===== config.mk =====
export PLATFORM = ihp-sg13g2
export DESIGN_NAME = fibonacci
export DESIGN_NICKNAME = d
export VERILOG_FILES = /design/src/rtl/fib_pkg.sv /design/src/rtl/fibonacci.sv
export SDC_FILE = /design/constraint.sdc
export NUM_CORES = 1
export LEC_CHECK = 0
export ABC_AREA = 1
export BUFFER_PORTS_ARGS = -buffer_cell sg13g2_buf_4
export CORE_MARGIN = 35
export CORE_UTILIZATION = 60
export CTS_BUF_LIST = sg13g2_buf_2 sg13g2_buf_4 sg13g2_buf_8
export DETAILED_ROUTE_END_ITERATION = 7
export HOLD_SLACK_MARGIN = 0.05
export PLACE_DENSITY = 0.93
export SETUP_SLACK_MARGIN = 0.15
export SLEW_MARGIN = 20
export SYNTH_ARGS = -nofsm -noshare
export SYNTH_HDL_FRONTEND = slang
export SYNTH_SLANG_ARGS = --single-unit

===== constraint.sdc =====
create_clock -name clk -period 3 [get_ports clk]
set_input_delay 0.6 -clock clk [delete_from_list [all_inputs] [get_ports clk]]
set_output_delay 0.6 -clock clk [all_outputs]
set_load 0.02 [all_outputs]

===== src/rtl/fib_pkg.sv =====
// Shared types and constants for the iterative Fibonacci generator.
package fib_pkg;

    typedef enum logic {
        IDLE = 1'b0,
        RUN  = 1'b1
    } fib_state_t;

    // Largest index whose Fibonacci number fits in 32 unsigned bits.
    localparam int FIB_MAX_N32 = 47;

    localparam logic [63:0] FIB_SAT = '1;

endpackage


===== src/rtl/fibonacci.sv =====
// Iterative Fibonacci generator: one addition per clock, saturating result
// with an overflow flag for indices beyond MAX_N.
module fibonacci
    import fib_pkg::*;
#(
    parameter int WIDTH = 32,
    parameter int MAX_N = FIB_MAX_N32
) (
    input  logic             clk,
    input  logic             rst_n,
    input  logic             start,
    input  logic [WIDTH-1:0] n,
    output logic [WIDTH-1:0] fib,
    output logic             busy,
    output logic             done,
    output logic             overflow
);

    fib_state_t       state;
    fib_state_t       state_nxt;
    logic [WIDTH-1:0] n_q;
    logic [WIDTH-1:0] cnt;
    logic [WIDTH-1:0] a;
    // One spare bit: the final iteration for n = MAX_N leaves fib(MAX_N+1) here.
    logic [WIDTH:0]   b;

    logic accept;
    logic too_big;
    logic last;

    assign busy    = (state == RUN);
    assign accept  = (state == IDLE) && start;
    assign too_big = (n_q > WIDTH'(MAX_N));
    assign last    = (cnt == n_q);

    // NOTE: state registers use non-blocking assignments so every flop
    // samples the pre-edge values of its neighbours.
    always_ff @(posedge clk or negedge rst_n) begin
        if (!rst_n) begin
            state <= IDLE;
        end else begin
            state <= state_nxt;
        end
    end

    // NOTE: next state gets its default before the case, so no path leaves it
    // unassigned and no latch is inferred.
    always_comb begin
        state_nxt = state;
        case (state)
            IDLE: if (start) state_nxt = RUN;
            RUN:  if (too_big || last) state_nxt = IDLE;
            default: state_nxt = IDLE;
        endcase
    end

    always_ff @(posedge clk or negedge rst_n) begin
        if (!rst_n) begin
            n_q      <= '0;
            cnt      <= '0;
            a        <= '0;
            b        <= (WIDTH+1)'(1);
            fib      <= '0;
            done     <= 1'b0;
            overflow <= 1'b0;
        end else begin
            done <= 1'b0;
            if (accept) begin
                n_q <= n;
                a   <= '0;
                b   <= (WIDTH+1)'(1);
                cnt <= '0;
            end else if (state == RUN) begin
                if (too_big) begin
                    fib      <= WIDTH'(FIB_SAT);
                    overflow <= 1'b1;
                    done     <= 1'b1;
                end else if (last) begin
                    fib      <= a;
                    overflow <= 1'b0;
                    done     <= 1'b1;
                end else begin
                    // a never exceeds fib(MAX_N) when it is loaded, so the
                    // truncation drops only a zero bit.
                    a   <= b[WIDTH-1:0];
                    b   <= b + {1'b0, a};
                    cnt <= cnt + WIDTH'(1);
                end
            end
        end
    end

endmodule


===== ihp-sg13g2_excerpts/config.mk =====
# From ihp-sg13g2/config.mk (excerpt)
# A value set with ?= is a default, which the design's own settings replace.
export DONT_USE_CELLS += \
sg13g2_lgcp_1 \
sg13g2_sighold \
sg13g2_slgcp_1 \
sg13g2_dfrbp_2
export MIN_ROUTING_LAYER    ?= Metal2
export MAX_ROUTING_LAYER    ?= Metal5

===== ihp-sg13g2_excerpts/tech.lef =====
# From ihp-sg13g2/lef/sg13g2_tech.lef (excerpt)
LAYER Metal2
  TYPE ROUTING ;
  DIRECTION VERTICAL ;
  PITCH 0.48 ;
  WIDTH 0.20 ;
END Metal2
LAYER Metal3
  TYPE ROUTING ;
  DIRECTION HORIZONTAL ;
  PITCH 0.42 ;
  WIDTH 0.20 ;
END Metal3
LAYER Metal4
  TYPE ROUTING ;
  DIRECTION VERTICAL ;
  PITCH 0.48 ;
  WIDTH 0.20 ;
END Metal4
LAYER Metal5
  TYPE ROUTING ;
  DIRECTION HORIZONTAL ;
  PITCH 0.42 ;
  WIDTH 0.20 ;
END Metal5
# From ihp-sg13g2/lef/sg13g2_stdcell.lef (excerpt)
SITE CoreSite
  CLASS CORE ;
  SIZE 0.48 BY 3.78 ;
END CoreSite

===== ihp-sg13g2_excerpts/setRC.tcl =====
# From ihp-sg13g2/setRC.tcl (excerpt)
# Resistance in kohm and capacitance in pF, per um of wire. Final timing uses extracted values instead.
set_layer_rc -layer Metal2 -resistance 2.53519E-03 -capacitance 1.69121E-04
set_layer_rc -layer Metal3 -resistance 1.54329E-03 -capacitance 1.82832E-04
set_layer_rc -layer Metal4 -resistance 6.31424E-04 -capacitance 1.66454E-04
set_layer_rc -layer Metal5 -resistance 6.84051E-04 -capacitance 8.57431E-05
set_wire_rc -signal -resistance 2.07259E-03 -capacitance 1.73072E-04
set_wire_rc -clock -resistance 2.48603E-03 -capacitance 1.44812E-04

===== ihp-sg13g2_excerpts/cells.lib =====
/* An excerpt, not the whole library; the values are those that the flow read. Cells: for some kinds
   of gate, the type with the most total area after synthesis of run 1. It also covers part of the
   worst setup path after layout of run 1. Some of that path's arcs have their delay table, in full.
   Further tables are examples, with their first few index points only. Other cells, attributes and
   tables are omitted. */
/* ihp-sg13g2/lib/sg13g2_stdcell_typ_1p20V_25C.lib */
library (sg13g2_stdcell_typ_1p20V_25C) {
  delay_model : table_lookup;
  capacitive_load_unit (1,pf);
  leakage_power_unit : "1pW";
  time_unit : "1ns";
  voltage_unit : "1V";
  input_threshold_pct_fall : 50;
  input_threshold_pct_rise : 50;
  nom_temperature : 25;
  nom_voltage : 1.2;
  output_threshold_pct_fall : 50;
  output_threshold_pct_rise : 50;
  slew_lower_threshold_pct_fall : 20;
  slew_lower_threshold_pct_rise : 20;
  slew_upper_threshold_pct_fall : 80;
  slew_upper_threshold_pct_rise : 80;
  operating_conditions (sg13g2_stdcell_typ_1p20V_25C) {
    process : 1;
    temperature : 25;
    voltage : 1.2;
  }
  power_lut_template (POWER_7x7ds1) {
    variable_1 : input_transition_time;
    variable_2 : total_output_net_capacitance;
  }
  lu_table_template (TIMING_DELAY_7x7ds1) {
    variable_1 : input_net_transition;
    variable_2 : total_output_net_capacitance;
  }
  power_lut_template (passive_POWER_7x1ds1) {
    variable_1 : input_transition_time;
  }
  cell (sg13g2_dfrbpq_1) {
    area : 48.9888;
    cell_leakage_power : 510.516;
    pin (Q) {
      direction : "output";
      function : "IQ";
    }
    pin (CLK) {
      direction : "input";
      capacitance : 0.00276968;
      rise_capacitance : 0.00296935;
      fall_capacitance : 0.00253673;
      internal_power () {
        rise_power (passive_POWER_7x1ds1) {
          index_1 ("0.0186, 0.0966, 0.174");
          values ( \
            "0.0110468, 0.0106605, 0.0106869" \
          );
        }
      }
    }
    pin (D) {
      direction : "input";
      capacitance : 0.00141962;
      rise_capacitance : 0.00140953;
      fall_capacitance : 0.00142972;
    }
    pin (RESET_B) {
      direction : "input";
      capacitance : 0.00508666;
      rise_capacitance : 0.00509659;
      fall_capacitance : 0.00507838;
    }
    ff (IQ,IQN) {
      clear : "RESET_B'";
      clocked_on : "CLK";
      next_state : "D";
    }
  }
  cell (sg13g2_inv_4) {
    area : 10.8864;
    pin (Y) {
      direction : "output";
      function : "!(A)";
      timing () {
        related_pin : "A";
        timing_sense : negative_unate;
        timing_type : combinational;
        cell_fall (TIMING_DELAY_7x7ds1) {
          index_1 ("0.0186, 0.0966, 0.174, 0.3294, 0.6408, 1.263, 2.5074");
          index_2 ("0.001, 0.0936, 0.156, 0.2592, 0.432, 0.72, 1.2");
          values ( \
            "0.0162646, 0.0721143, 0.106943, 0.164463, 0.260761, 0.421334, 0.688736", \
            "0.0319803, 0.117677, 0.155566, 0.214491, 0.310953, 0.471342, 0.73874", \
            "0.0399339, 0.151627, 0.196367, 0.260684, 0.359729, 0.520436, 0.787565", \
            "0.0498548, 0.202455, 0.260076, 0.338028, 0.4494, 0.616963, 0.884761", \
            "0.0632911, 0.277363, 0.355427, 0.458509, 0.59727, 0.791468, 1.07765", \
            "0.0809626, 0.381209, 0.492814, 0.63427, 0.822692, 1.06998, 1.41155", \
            "0.10351, 0.516585, 0.67809, 0.883321, 1.14304, 1.48649, 1.93155" \
          );
        }
      }
    }
    pin (A) {
      direction : "input";
      capacitance : 0.0112211;
      rise_capacitance : 0.0114223;
      fall_capacitance : 0.0110198;
    }
  }
  cell (sg13g2_nand2_1) {
    area : 7.2576;
    cell_leakage_power : 81.2456;
    pin (Y) {
      direction : "output";
      function : "!(A*B)";
    }
    pin (A) {
      direction : "input";
      capacitance : 0.00288593;
      rise_capacitance : 0.00292764;
      fall_capacitance : 0.00284422;
    }
    pin (B) {
      direction : "input";
      capacitance : 0.00297812;
      rise_capacitance : 0.00309603;
      fall_capacitance : 0.0028602;
    }
  }
  cell (sg13g2_nand2_2) {
    area : 10.8864;
    pin (Y) {
      direction : "output";
      function : "!(A*B)";
      timing () {
        related_pin : "A";
        timing_sense : negative_unate;
        timing_type : combinational;
        cell_fall (TIMING_DELAY_7x7ds1) {
          index_1 ("0.0186, 0.0966, 0.174, 0.3294, 0.6408, 1.263, 2.5074");
          index_2 ("0.001, 0.0468, 0.078, 0.1296, 0.216, 0.36, 0.6");
          values ( \
            "0.027759, 0.128487, 0.194985, 0.3049, 0.488909, 0.795165, 1.30555", \
            "0.0486642, 0.169885, 0.237191, 0.347275, 0.531201, 0.837848, 1.34838", \
            "0.0604594, 0.205843, 0.277278, 0.388975, 0.572965, 0.879277, 1.39052", \
            "0.0763355, 0.262417, 0.345925, 0.467489, 0.655471, 0.962134, 1.4726", \
            "0.099341, 0.346731, 0.452737, 0.598365, 0.809961, 1.12933, 1.64114", \
            "0.131764, 0.467953, 0.607116, 0.796369, 1.05556, 1.42464, 1.97195", \
            "0.178595, 0.631576, 0.82412, 1.07624, 1.41814, 1.88283, 2.53313" \
          );
        }
      }
    }
    pin (A) {
      direction : "input";
      capacitance : 0.00559162;
      rise_capacitance : 0.00568422;
      fall_capacitance : 0.00549903;
    }
    pin (B) {
      direction : "input";
      capacitance : 0.00571313;
      rise_capacitance : 0.00595231;
      fall_capacitance : 0.00547395;
    }
  }
  cell (sg13g2_o21ai_1) {
    area : 9.072;
    cell_leakage_power : 126.64;
    pin (Y) {
      direction : "output";
      function : "!((A1+A2)*B1)";
      internal_power () {
        related_pin : "B1";
        rise_power (POWER_7x7ds1) {
          index_1 ("0.0186, 0.0966");
          index_2 ("0.001, 0.0234, 0.039");
          values ( \
            "0.00172614, 0.00224959, 0.00224182", \
            "0.00156982, 0.00200902, 0.00204874" \
          );
        }
      }
    }
    pin (A1) {
      direction : "input";
      capacitance : 0.00337155;
      rise_capacitance : 0.00346418;
      fall_capacitance : 0.00327892;
    }
    pin (A2) {
      direction : "input";
      capacitance : 0.0033406;
      rise_capacitance : 0.00352754;
      fall_capacitance : 0.00315366;
    }
    pin (B1) {
      direction : "input";
      capacitance : 0.00320963;
      rise_capacitance : 0.00329962;
      fall_capacitance : 0.00311964;
    }
  }
}

# Yosys cells after proc, flatten, opt, wreduce, memory -nomap -nowiden
# Index checks and enable logic that the tools add are counted.
# Widths: inputs -> output; s select.
# word_totals
out_inout_bits	35
in_bits	35
wordCells	45
regBits	164
# op_classes
bitwise	2
n_addsub	2
reduce_logical	6
n_eq_ne	3
order_cmp	1
n_mux	23
# ops
cell	count
$mux 32	10
$mux 33	4
$add 33x32->33	1
$add 32x1->32 const B	1
$eq 32x32->1	1
$gt 32x6->1 const B	1
$mux 1	8
$reduce_and 3->1	2
$ne 2x2->1 const B	2
$reduce_bool 2->1	2
$not 1->1	2
$pmux 1 s2	1
$logic_and 1x1->1	1
$logic_or 1x1->1	1

# Longest topological paths before layout
# Gate-level depths: netlist of run 1.
# logic_depth
word_depth	5
ltp_mapped	37

# Worst setup path after synthesis of run 1
# Ideal clock, no wire load.
# synth_path
kind	reg2reg
start	register cnt[0]
end	register cnt[31]
stages_incl_launch_ff	28
t_arrival_ns	2.240
period_less_slack_ns	2.366
slack_ns	0.634
n_path_buf	0
path_cell_list	dfrbpq_1 nand2_2 nor2_2 inv_4 nor2_2 inv_4 nor2_2 nand2_2 nor2b_1 inv_2 nor3_2 nand2_2 nor2_1 nand3_1 inv_2 nand3_1 nor2_1 nand4_1 nor3_2 inv_2 nor4_1 and2_1 nand3_1 nor2_1 nand3_1 nor2_1 a21oi_1 nor3_2
# synth_via
elab_chain_len	5
# synth_lines
element	line_no	rtl
start: declaration	fibonacci.sv:22	logic [WIDTH-1:0] cnt;
start signal: assignment	fibonacci.sv:87	cnt <= cnt + WIDTH'(1);
$add 32x1->32	fibonacci.sv:87	
$mux 32	fibonacci.sv:78	end else if (last) begin
$mux 32	fibonacci.sv:74	if (too_big) begin
$mux 32	fibonacci.sv:73	end else if (state == RUN) begin
$mux 32	fibonacci.sv:68	if (accept) begin
# Several ways; a longest one is shown, not always the timed one. The select of a mux whose other input is x is not followed.
# A chain may end at the register's enable or synchronous reset.

# Final worst setup path of run 1
# layout_path
start	register cnt[1]
end	register cnt[31]
# The elaborated chain is that of the path after synthesis.

# The excerpt's cells in the synthesized netlist of run 1
# synth_cells_by_type
lib_cell	count	total_area_um2
dfrbpq_1	163	7985.2
o21ai_1	125	1134.0
nand2_1	134	972.5
nand2_2	45	489.9
inv_4	4	43.5
types not in the excerpt (30)	560	4934.7
all cells	1031	15559.8

# Slew, load and delay along the final worst setup path of run 1
# Loads are pin plus wire capacitance. Wire resistance can move a delay away from a plain table lookup.
# layout_path_start
kind	reg2reg
launch_clock_arrival_ns	0.3058
# layout_arcs
lib_cell	pins	edges	input_wire_delay_ns	input_transition_ns	output_load_pF	cell_delay_ns	t_out_ns
dfrbpq_2	CLK to Q	rise to rise	0.0000	0.0241	0.0242	0.2064	0.5123
nand2_2	A to Y	rise to fall	0.0001	0.0608	0.0147	0.0725	0.5849
nor2_2	A to Y	fall to rise	0.0002	0.0599	0.0136	0.0916	0.6766
inv_4	A to Y	rise to fall	0.0002	0.0744	0.0172	0.0409	0.7177
nor2_2	B to Y	fall to rise	0.0001	0.0276	0.0124	0.0689	0.7868
inv_4	A to Y	rise to fall	0.0001	0.0680	0.0134	0.0363	0.8231
nor2_2	B to Y	fall to rise	0.0000	0.0240	0.0136	0.0714	0.8945
nand2_2	A to Y	rise to fall	0.0001	0.0722	0.0112	0.0675	0.9621
nor2b_2	A to Y	fall to rise	0.0001	0.0521	0.0067	0.0572	1.0194
inv_2	A to Y	rise to fall	0.0000	0.0500	0.0102	0.0374	1.0569
nor3_2	B to Y	fall to rise	0.0001	0.0262	0.0166	0.1369	1.1938
nand2_2	A to Y	rise to fall	0.0001	0.1352	0.0102	0.0814	1.2753
(+4 left out)	n/a	n/a	n/a	n/a	n/a	n/a	n/a
nor2_1	B to Y	fall to rise	0.0001	0.1122	0.0062	0.0957	1.7289
nand4_1	A to Y	rise to fall	0.0001	0.0823	0.0180	0.2186	1.9476
nor3_2	A to Y	fall to rise	0.0001	0.2277	0.0094	0.1569	2.1047
inv_2	A to Y	rise to fall	0.0001	0.1060	0.0174	0.0659	2.1707
nor4_2	B to Y	fall to rise	0.0002	0.0469	0.0098	0.1682	2.3391
and2_1	A to X	rise to rise	0.0001	0.1435	0.0050	0.1238	2.4631
nand3_1	A to Y	rise to fall	0.0000	0.0372	0.0087	0.0980	2.5611
nor2_1	A to Y	fall to rise	0.0000	0.1023	0.0062	0.0986	2.6598
nand3_1	A to Y	rise to fall	0.0001	0.0739	0.0134	0.1415	2.8013
nor2_2	A to Y	fall to rise	0.0001	0.1381	0.0130	0.1123	2.9138
a21oi_1	A1 to Y	rise to fall	0.0001	0.0797	0.0074	0.0920	3.0059
nor3_2	B to Y	fall to rise	0.0001	0.0853	0.0028	0.0938	3.0998
# layout_capture
t_arrival_ns	3.0998
t_required_ns	3.1759
slack_ns	0.0762

==> results of run 1 <==
where the power goes:
part           switching, W  internal [W]
Combinational      0.000176      0.000152
Sequential        0.0000595       0.00305
Clock              0.000646       0.00120
Total              0.000882       0.00440
final cells by class:
type	count	area (um2)	area share, %
Timing Repair Buffer	188	1870	10.2
Inverter	177	1030	5.63
Multi-Input combinational cell	656	6240	34.1
Clock buffer	49	1160	6.32
Clock inverter	3	16.3	0.0892
Sequential cell	163	8000	43.7
stage by stage:
step / setup TNS (ns) / power (W)
finish: 0 / 0.00528
global route: -0.153 / 0.00542
CTS: 0 / 0.00528
detailed placement: 0 / 0.00346
global placement: 0 / 0.00344
floorplan: 0 / 0.00327
worst reg2reg max path, stage by stage (launching register included):
cell and delay (ns):
dfrbpq_2 0.21, nand2_2 0.07, nor2_2 0.09, inv_4 0.04, nor2_2 0.07, inv_4 0.04, nor2_2 0.07, nand2_2 0.07
nor2b_2 0.06, inv_2 0.04, nor3_2 0.14, nand2_2 0.08, nor2_2 0.06, nand3_1 0.13, inv_2 0.05, nand3_1 0.11
nor2_1 0.10, nand4_1 0.22, nor3_2 0.16, inv_2 0.07, nor4_2 0.17, and2_1 0.12, nand3_1 0.10, nor2_1 0.10
nand3_1 0.14, nor2_2 0.11, a21oi_1 0.09, nor3_2 0.09
path summary, 6_finish.rpt:
path                       endpoint  startpoint  slack [ns]  cells past startpoint
min in group asynchronous    cnt[8]       rst_n        0.51                      1
min                         fib[23]     fib[23]        0.30                      2
max reg2reg                 cnt[31]      cnt[1]        0.08                     27
max                         cnt[31]      cnt[1]        0.08                     27
max in group asynchronous    fib[9]       rst_n        1.73                      4
min reg2reg                 fib[23]     fib[23]        0.30                      2
cells in the mapped netlist (5+ instances only):
library cell,instances
dfrbpq_1,163
inv_1,163
nand2_1,134
o21ai_1,125
nor2_1,86
a21oi_1,67
nand3_1,48
nand2_2,45
buf_1,29
mux2_1,20
a21o_1,17
xor2_1,17
nor3_1,15
a22oi_1,12
nor4_1,11
inv_2,9
xnor2_1,9
nand4_1,8
nand3b_1,7
and3_1,6
buf_8,5
nand2b_1,5
logic make-up (layout without fill, tap and decap cells):
| family | after synthesis | after routing | synth area share, % |
|---|---|---|---|
| simple gates | 386 | 386 | 21.4 |
| compound gates | 224 | 224 | 13.7 |
| buf+inv | 212 | 417 | 8.79 |
| flops | 163 | 163 | 51.3 |
| xor+xnor | 26 | 26 | 2.43 |
| mux | 20 | 20 | 2.33 |
flip-flops by register name, indices dropped and copies added (netlist names):
| register | cells |
|---|---|
| a | 32 |
| b | 32 |
| cnt | 32 |
| fib | 32 |
| n_q | 32 |
| busy | 1 |
| done | 1 |
| overflow | 1 |
what timing repair did:
action,4_1_cts,5_1_grt
setup buffers,0,46
gates resized for setup,0,12
endpoints found under the setup margin,0,14
routing by layer:
metal   global-route usage, %  part of all wire [%]  vias to the layer above
Metal2                   18.7                    50                     3460
Metal4                  0.253                   9.0                        4
Metal5                      0                 0.071                        -
Metal1                      -                     -                     3886
Metal3                   11.4                    41                      456
==> impl_metrics.env, run 1 <==
export IMPL_cp_num_buf_inv=5
export IMPL_period_share_pct=97.5
export IMPL_nWellTaps=0
export IMPL_hold_worst_slack_ns=0.299
export IMPL_cts_hold_buf=0
export IMPL_final_area_um2=18300
export IMPL_grt_overflow=0
export IMPL_area_growth_pct=17.6
export IMPL_fmax_mhz=342
export IMPL_viasPerCell=6.32
export IMPL_dp_hpwl_um=23100
export IMPL_final_cell_mix="166 x inv_1, 157 x dfrbpq_1, 133 x nand2_1, 125 x o21ai_1, 118 x buf_1"
export IMPL_synth_area_um2=15600
export IMPL_startpoint_type="flip-flop"
export IMPL_yosysWarnings=1
export IMPL_crit_arrival_ns=3.10
export IMPL_clk_path_buf_depth=3
export IMPL_die_height_um=231
export IMPL_nets=1270
export IMPL_place_area_um2=16800
export IMPL_utilization_pct=73.4
export IMPL_slew_headroom_pct=85.4
export IMPL_max_slew_worst_pin_slew_ns=0.366
export IMPL_worstSetupPathType="reg -> reg"
export IMPL_drive_above_1_share_pct=16.3
export IMPL_crit_family="simple AND/OR/NAND/NOR gates"
export IMPL_cts_sinks=163
export IMPL_synth_top_area_cell="dfrbpq_1"
export IMPL_synth_top_area_share_pct=51.3
export IMPL_wirelength_um=32200
export IMPL_crit_path_end_kind="flip-flop"
export IMPL_ys_seq_elements=163
export IMPL_diodes=0
export IMPL_grt_pass1_vias=7218
export IMPL_drtIter0Drc=547
export IMPL_wl_metal3_um=13100
export IMPL_cts_root_buf="buf_8"
export IMPL_grt_use_total_pct=7.40
export IMPL_grt_max_degree=17
export IMPL_skew_ns=0.00772
export IMPL_pre_cts_ws_ns=0.267
export IMPL_power_density_nw_per_um2=289
export IMPL_postSynthAreaPerCell_um2=15.1
export IMPL_ys_types=35
export IMPL_hold_path_class="reg -> reg"
export IMPL_fp_coreArea_um2=24900
export IMPL_dieArea_um2=53400
export IMPL_cp_max_fo=4
export IMPL_layout_commonest_cell="inv_1"
export IMPL_max_vdd_ir_drop_mv=6.77
export IMPL_port_buffer_count=69
export IMPL_syn_nets=1066
export IMPL_maxCapViolations=0
export IMPL_dr_pass1_iters=4
export IMPL_stdcell_count=1236
export IMPL_layout_setup_ws_ns=0.0762
export IMPL_fillCellCount=1024
export IMPL_synthTopCellsByArea="dfrbpq_1 51%, o21ai_1 7.3%, nand2_1 6.3%, inv_1 5.7%, nor2_1 4.0%"
export IMPL_drc_errors=0
export IMPL_hold_violations=0
export IMPL_worst_path_max_delay_cell="nand4_1"
export IMPL_wl_per_cell_um=26.1
export IMPL_metal2Wirelength_um=16200
export IMPL_place_inst=1138
export IMPL_violations="max-fanout violations"
export IMPL_cp_required_ns=3.18
export IMPL_max_stage_delay_ns=0.22
export IMPL_drv_fanout=1
export IMPL_rsz0062_at_grt="yes"
export IMPL_status="complete, but fails checks"
export IMPL_antenna_left=0
export IMPL_cts_tree="built"
export IMPL_worstSkewPairLatency_ns=0.31
export IMPL_antenna_found_initial=0
export IMPL_slew_violations=0
export IMPL_grt_pass1_wl_um=47600
export IMPL_vias=7806
export IMPL_place_gp_congestion=0.511
export IMPL_core_rowCount=41
export IMPL_finalSetupViolCount=0
export IMPL_crit_path_frequent_cell="nor2_2"
export IMPL_yosysSeqAreaShare_pct=51.3
export IMPL_die_w_um=231
export IMPL_syn_instance_count=1031
export IMPL_power_leakage_nw=556
export IMPL_initial_utilization_pct=62.4
export IMPL_fin_crit_ns=2.92
export IMPL_clk_pin_slew_ns=0.02
export IMPL_dr_wl_metal4_um=2910
export IMPL_synth_main_ff_cell="dfrbpq_1"
export IMPL_cts_buffers=49
export IMPL_io_pins=70
export IMPL_htree_levels=5
No activity file was read; power rests on OpenSTA's default activity.
==> inputs of run 2 (changes only) <==
Settings changed: PLACE_DENSITY 0.93 to 0.84.
==> run 2 against run 1 <==
Effect of this change:
- worst setup slack got worse by 0.017 ns
- clock skew shrank 0.00056 ns
- largest cell class unchanged
- sequential share of layout area shrank 0.15 points
- count of clock-buffer cells in the layout unchanged
- the run still ends with max-fanout violations unresolved
- combinational power is 2% lower
==> impl_metrics.env, run 2 (synthesis results as in run 1) <==
export IMPL_viasPerCell=6.05
export IMPL_dr_pass1_iters=5
export IMPL_cts_hold_buf=0
export IMPL_power_density_nw_per_um2=287
export IMPL_cts_tree="built"
export IMPL_rsz0062_at_grt="yes"
export IMPL_p_sw_share_pct=16.5
export IMPL_layout_commonest_cell="inv_1"
export IMPL_antenna_left=0
export IMPL_wl_per_cell_um=24.5
export IMPL_port_buffer_count=69
export IMPL_cp_max_fo=5
export IMPL_antenna_found_initial=0
export IMPL_multi_input_area_um2=6230
export IMPL_final_cell_mix="166 x inv_1, 158 x dfrbpq_1, 131 x nand2_1, 129 x buf_1, 125 x o21ai_1"
export IMPL_die_w_um=231
export IMPL_power_w=0.00526
export IMPL_diodes=0
export IMPL_htree_levels=5
export IMPL_worstSkewPairLatency_ns=0.31
export IMPL_drtIter0Drc=441
export IMPL_fin_crit_ns=2.94
export IMPL_nWellTaps=0
export IMPL_hold_worst_slack_ns=0.298
export IMPL_p_seq_share_pct=59.0
export IMPL_hold_violations=0
export IMPL_max_slew_worst_pin_slew_ns=0.278
export IMPL_grt_pass1_wl_um=46200
export IMPL_finalSetupViolCount=0
export IMPL_drv_fanout=1
export IMPL_cp_required_ns=3.17
export IMPL_drive_above_1_share_pct=16.0
export IMPL_place_gp_congestion=0.509
export IMPL_stdcell_count=1246
export IMPL_crit_arrival_ns=3.11
export IMPL_nets=1280
export IMPL_cts_buffers=49
export IMPL_fp_coreArea_um2=24900
export IMPL_clock_power_share_pct=34.9
export IMPL_dr_wl_metal4_um=1620
export IMPL_drc_errors=0
export IMPL_slew_headroom_pct=88.9
export IMPL_grt_pass1_vias=7189
export IMPL_cts_sinks=163
export IMPL_skew_ns=0.00716
export IMPL_crit_path_frequent_cell="buf_1"
export IMPL_initial_utilization_pct=62.4
export IMPL_slew_violations=0
export IMPL_place_inst=1143
export IMPL_grt_use_total_pct=7.15
export IMPL_io_pins=70
export IMPL_worstSetupPathType="reg -> reg"
export IMPL_fmax_mhz=340
export IMPL_grt_max_degree=17
export IMPL_metal2Wirelength_um=15600
export IMPL_intPower_w=0.00440
export IMPL_period_share_pct=98.0
export IMPL_vias=7543
export IMPL_fillCellCount=1095
export IMPL_max_vdd_ir_drop_mv=3.23
export IMPL_worst_path_max_delay_cell="dfrbpq_2"
export IMPL_startpoint_type="flip-flop"
export IMPL_pre_cts_ws_ns=0.282
export IMPL_wirelength_um=30500
export IMPL_grt_overflow=0
export IMPL_hold_path_class="reg -> reg"
export IMPL_clk_path_buf_depth=3
export IMPL_die_height_um=231
export IMPL_dieArea_um2=53400
export IMPL_cts_root_buf="buf_8"
export IMPL_max_stage_delay_ns=0.21
export IMPL_layout_setup_ws_ns=0.0594
export IMPL_maxCapViolations=0
export IMPL_area_growth_pct=18.0
export IMPL_regArea_um2=7990
export IMPL_clk_pin_slew_ns=0.03
export IMPL_dp_hpwl_um=22800
export IMPL_power_frac_comb_pct=6.1
export IMPL_power_leakage_nw=537
export IMPL_core_rowCount=41
export IMPL_violations="max-fanout violations"
export IMPL_crit_path_end_kind="flip-flop"
export IMPL_status="complete, but fails checks"
export IMPL_utilization_pct=73.7
export IMPL_wl_metal3_um=13200
export IMPL_p_sw_w=0.000867
==> run 2: cell types whose count changed in the layout (fill, tap and decap cells not counted) <==
| cell | delta |
|---|---|
| nor4_2 | -1 |
| nor4_1 | +1 |
| dfrbpq_2 | -1 |
| nand2_1 | -2 |
| nor2_1 | +1 |
| nor2b_2 | -1 |
| buf_2 | -1 |
| dfrbpq_1 | +1 |
| buf_1 | +11 |
| nand2_2 | +2 |
| nor2_2 | -1 |
| nor2b_1 | +1 |
==> run 2: repair_timing <==
item                                    in CTS  in global routing
setup buffers                                0                 51
endpoints found under the setup margin       0                  5
gates resized for setup                      0                 10
hold endpoints to repair                     0                  0
==> run 2: layout make-up <==
cell class | count | area share [%]
Sequential cell | 163 | 43.5
Multi-Input combinational cell | 656 | 33.9
Timing Repair Buffer | 198 | 10.6
Clock buffer | 49 | 6.30
Inverter | 177 | 5.61
Clock inverter | 3 | 0.0889
==> run 2: critical path: cells and delay by family, from the launching register on <==
family / cells / cell delay (ns)
DFF: 1 / 0.21
and+or+nand+nor: 13 / 1.21
buffers and inverters: 20 / 1.39
==> run 2: metal layers <==
layer / GRT usage (%) / vias up / share of wire (%)
Metal1: - / 3899 / -
Metal3: 11.6 / 279 / 43
Metal4: 0.166 / 4 / 5.3
Metal2: 17.4 / 3361 / 51
Metal5: 0 / - / 0.079
==> run 2: path summary, 6_finish.rpt <==
path                         start  endpoint  slack [ns]  cells after the start
setup / recovery            cnt[0]   cnt[13]        0.06                     33
hold / removal             fib[26]   fib[26]        0.30                      2
setup reg to reg            cnt[0]   cnt[13]        0.06                     33
hold reg to reg            fib[26]   fib[26]        0.30                      2
max in group asynchronous    rst_n     a[24]        1.72                      4
min in group asynchronous    rst_n   cnt[15]        0.53                      1
==> run 2: per-stage QoR <==
stage,cell area (um2),TNS [ns]
global placement,16800,0
floorplan,15600,0
detailed placement,16800,0
global route,18400,-0.0197
CTS,18000,0
finish,18400,0
==> run 2: power groups by stage <==
stage	sequential [W]	combinational, W	clock (W)
CTS	0.00311	0.000327	0.00184
global route	0.00312	0.000352	0.00194
finish	0.00311	0.000321	0.00184
global placement	0.00313	0.000319	0
floorplan	0.00314	0.000131	0
detailed placement	0.00313	0.000324	0
==> inputs of run 3 (changes only) <==
Settings changed: CORE_UTILIZATION 60 to 61, PLACE_DENSITY 0.84 to 0.85, SETUP_SLACK_MARGIN 0.15 to 0.05.
==> run 3 against run 2 <==
Effect of this change:
- non-clock buffer count decreased by 51
- sequential power about the same
- power increased by 0.14%
- count of clock-buffer cells in the layout unchanged
- hold slack improved by 0.00057 ns
- combinational power about the same
- via count decreased by 2.3%
- the run still ends with max-fanout violations unresolved
- final cell count decreased by 4.1%
- critical path type unchanged
- wire length decreased by 3.0%
- largest cell class unchanged
==> impl_metrics.env, run 3 (synthesis results as in run 1) <==
export IMPL_layout_setup_ws_ns=0.239
export IMPL_r2r_start="a[0]"
export IMPL_core_rowCount=41
export IMPL_layout_commonest_cell="inv_1"
export IMPL_cts_tree="built"
export IMPL_port_buffer_count=69
export IMPL_dp_hpwl_um=22300
export IMPL_cts_root_buf="buf_8"
export IMPL_place_gp_congestion=0.514
export IMPL_clk_path_buf_depth=3
export IMPL_drive_above_1_share_pct=16.0
export IMPL_crit_arrival_ns=2.95
export IMPL_startpoint_type="flip-flop"
export IMPL_place_area_um2=16800
export IMPL_period_share_pct=92.0
export IMPL_viasPerCell=6.17
export IMPL_clk_pin_slew_ns=0.03
export IMPL_crit_end="b[31]"
export IMPL_power_leakage_nw=543
export IMPL_crit_path_frequent_cell="nand2_2"
export IMPL_htree_levels=5
export IMPL_hold_depth=2
export IMPL_slew_headroom_pct=85.2
export IMPL_rsz0062_at_grt="no"
export IMPL_fillCellCount=1112
export IMPL_worst_path_max_delay_cell="dfrbpq_1"
export IMPL_violations="max-fanout violations"
export IMPL_r2r_setup_slack_ns=0.24
export IMPL_wirelength_um=29600
export IMPL_area_growth_pct=15.5
export IMPL_cp_required_ns=3.19
export IMPL_worstSetupPathType="reg -> reg"
export IMPL_slew_violations=0
export IMPL_die_w_um=230
export IMPL_multi_input_area_um2=6210
export IMPL_die_height_um=230
export IMPL_diodes=0
export IMPL_grt_pass1_vias=7254
export IMPL_cts_sinks=163
export IMPL_power_density_nw_per_um2=293
export IMPL_drv_fanout=1
export IMPL_fin_crit_ns=2.76
export IMPL_dieArea_um2=52800
export IMPL_drc_errors=0
export IMPL_rr_worst_depth=36
export IMPL_final_area_um2=18000
export IMPL_tns_ns=0
export IMPL_finalSetupViolCount=0
export IMPL_drtIter0Drc=413
export IMPL_final_cell_mix="166 x inv_1, 163 x dfrbpq_1, 134 x nand2_1, 125 x o21ai_1, 85 x nor2_1"
export IMPL_dr_pass1_iters=5
export IMPL_grt_overflow=0
export IMPL_regArea_um2=7990
export IMPL_nWellTaps=0
export IMPL_antenna_found_initial=0
export IMPL_grt_use_total_pct=7.52
export IMPL_io_pins=70
export IMPL_max_vdd_ir_drop_mv=5.54
export IMPL_cp_startpoint="a[0]"
export IMPL_hold_violations=0
export IMPL_place_inst=1139
export IMPL_nets=1229
export IMPL_grt_max_degree=17
export IMPL_vias=7372
export IMPL_status="complete, but fails checks"
export IMPL_grt_pass1_wl_um=46500
export IMPL_cts_hold_buf=0
export IMPL_pre_cts_ws_ns=0.266
export IMPL_initial_utilization_pct=63.0
export IMPL_antenna_left=0
export IMPL_max_stage_delay_ns=0.22
export IMPL_cp_max_fo=5
export IMPL_maxCapViolations=0
export IMPL_cts_buffers=49
export IMPL_worstSkewPairLatency_ns=0.31
export IMPL_crit_path_end_kind="flip-flop"
export IMPL_fmax_mhz=362
export IMPL_stdcell_count=1195
export IMPL_skew_ns=0.00710
export IMPL_fp_coreArea_um2=24700
export IMPL_hold_path_class="reg -> reg"
export IMPL_r2r_end="b[31]"
export IMPL_min_from="fib[25]"
export IMPL_max_slew_worst_pin_slew_ns=0.370
export IMPL_wl_per_cell_um=24.8
run 3: where the power goes:
group          internal, W  total, W  switching [W]
registers          0.00305   0.00311      0.0000583
clock network      0.00120   0.00184       0.000645
logic             0.000150  0.000323       0.000172
run 3: routing by layer:
metal | share of wire (%) | global-route usage [%] | wire length [um] | up-vias
Metal5 | 0.020 | 0 | 6 | -
Metal4 | 4.8 | 0.231 | 1430 | 2
Metal3 | 44 | 11.8 | 12900 | 230
Metal2 | 52 | 18.8 | 15300 | 3344
Metal1 | - | - | - | 3796
run 3: worst min-delay path by stage:
stage | end | slack, ns
floorplan | a[10] | 0.28
global placement | a[29] | 0.29
detailed placement | fib[19] | 0.29
CTS | a[29] | 0.30
global route | fib[28] | 0.31
finish | fib[25] | 0.30
run 3: what timing repair did:
| action | CTS | global route |
|---|---|---|
| endpoints found under the setup margin | 0 | 4 |
| setup buffers | 0 | 4 |
| gates resized for setup | 0 | 1 |
run 3: cell type report:
type | instances | area share [%]
multi-input combinational | 656 | 34.6
timing repair buffer | 147 | 8.73
clock buffer | 49 | 6.43
sequential | 163 | 44.4
inverter | 177 | 5.74
clock inverter | 3 | 0.0909
run 3: stage by stage:
stage | utilization, % | hold slack (ns) | power [W]
after floorplan | - | 0.278 | 0.00327
after global placement | 67.9 | 0.289 | 0.00345
after detailed placement | 67.9 | 0.292 | 0.00345
after CTS | 72.6 | 0.301 | 0.00529
after global routing | 72.8 | 0.311 | 0.00543
final | 72.8 | 0.299 | 0.00527
run 3: worst max-delay path, delay by kind of cell (launching register included):
| family | cells | cell delay (ns) |
|---|---|---|
| AOI/OAI and AO/OA | 1 | 0.18 |
| DFF | 1 | 0.22 |
| and+or+nand+nor | 35 | 2.25 |
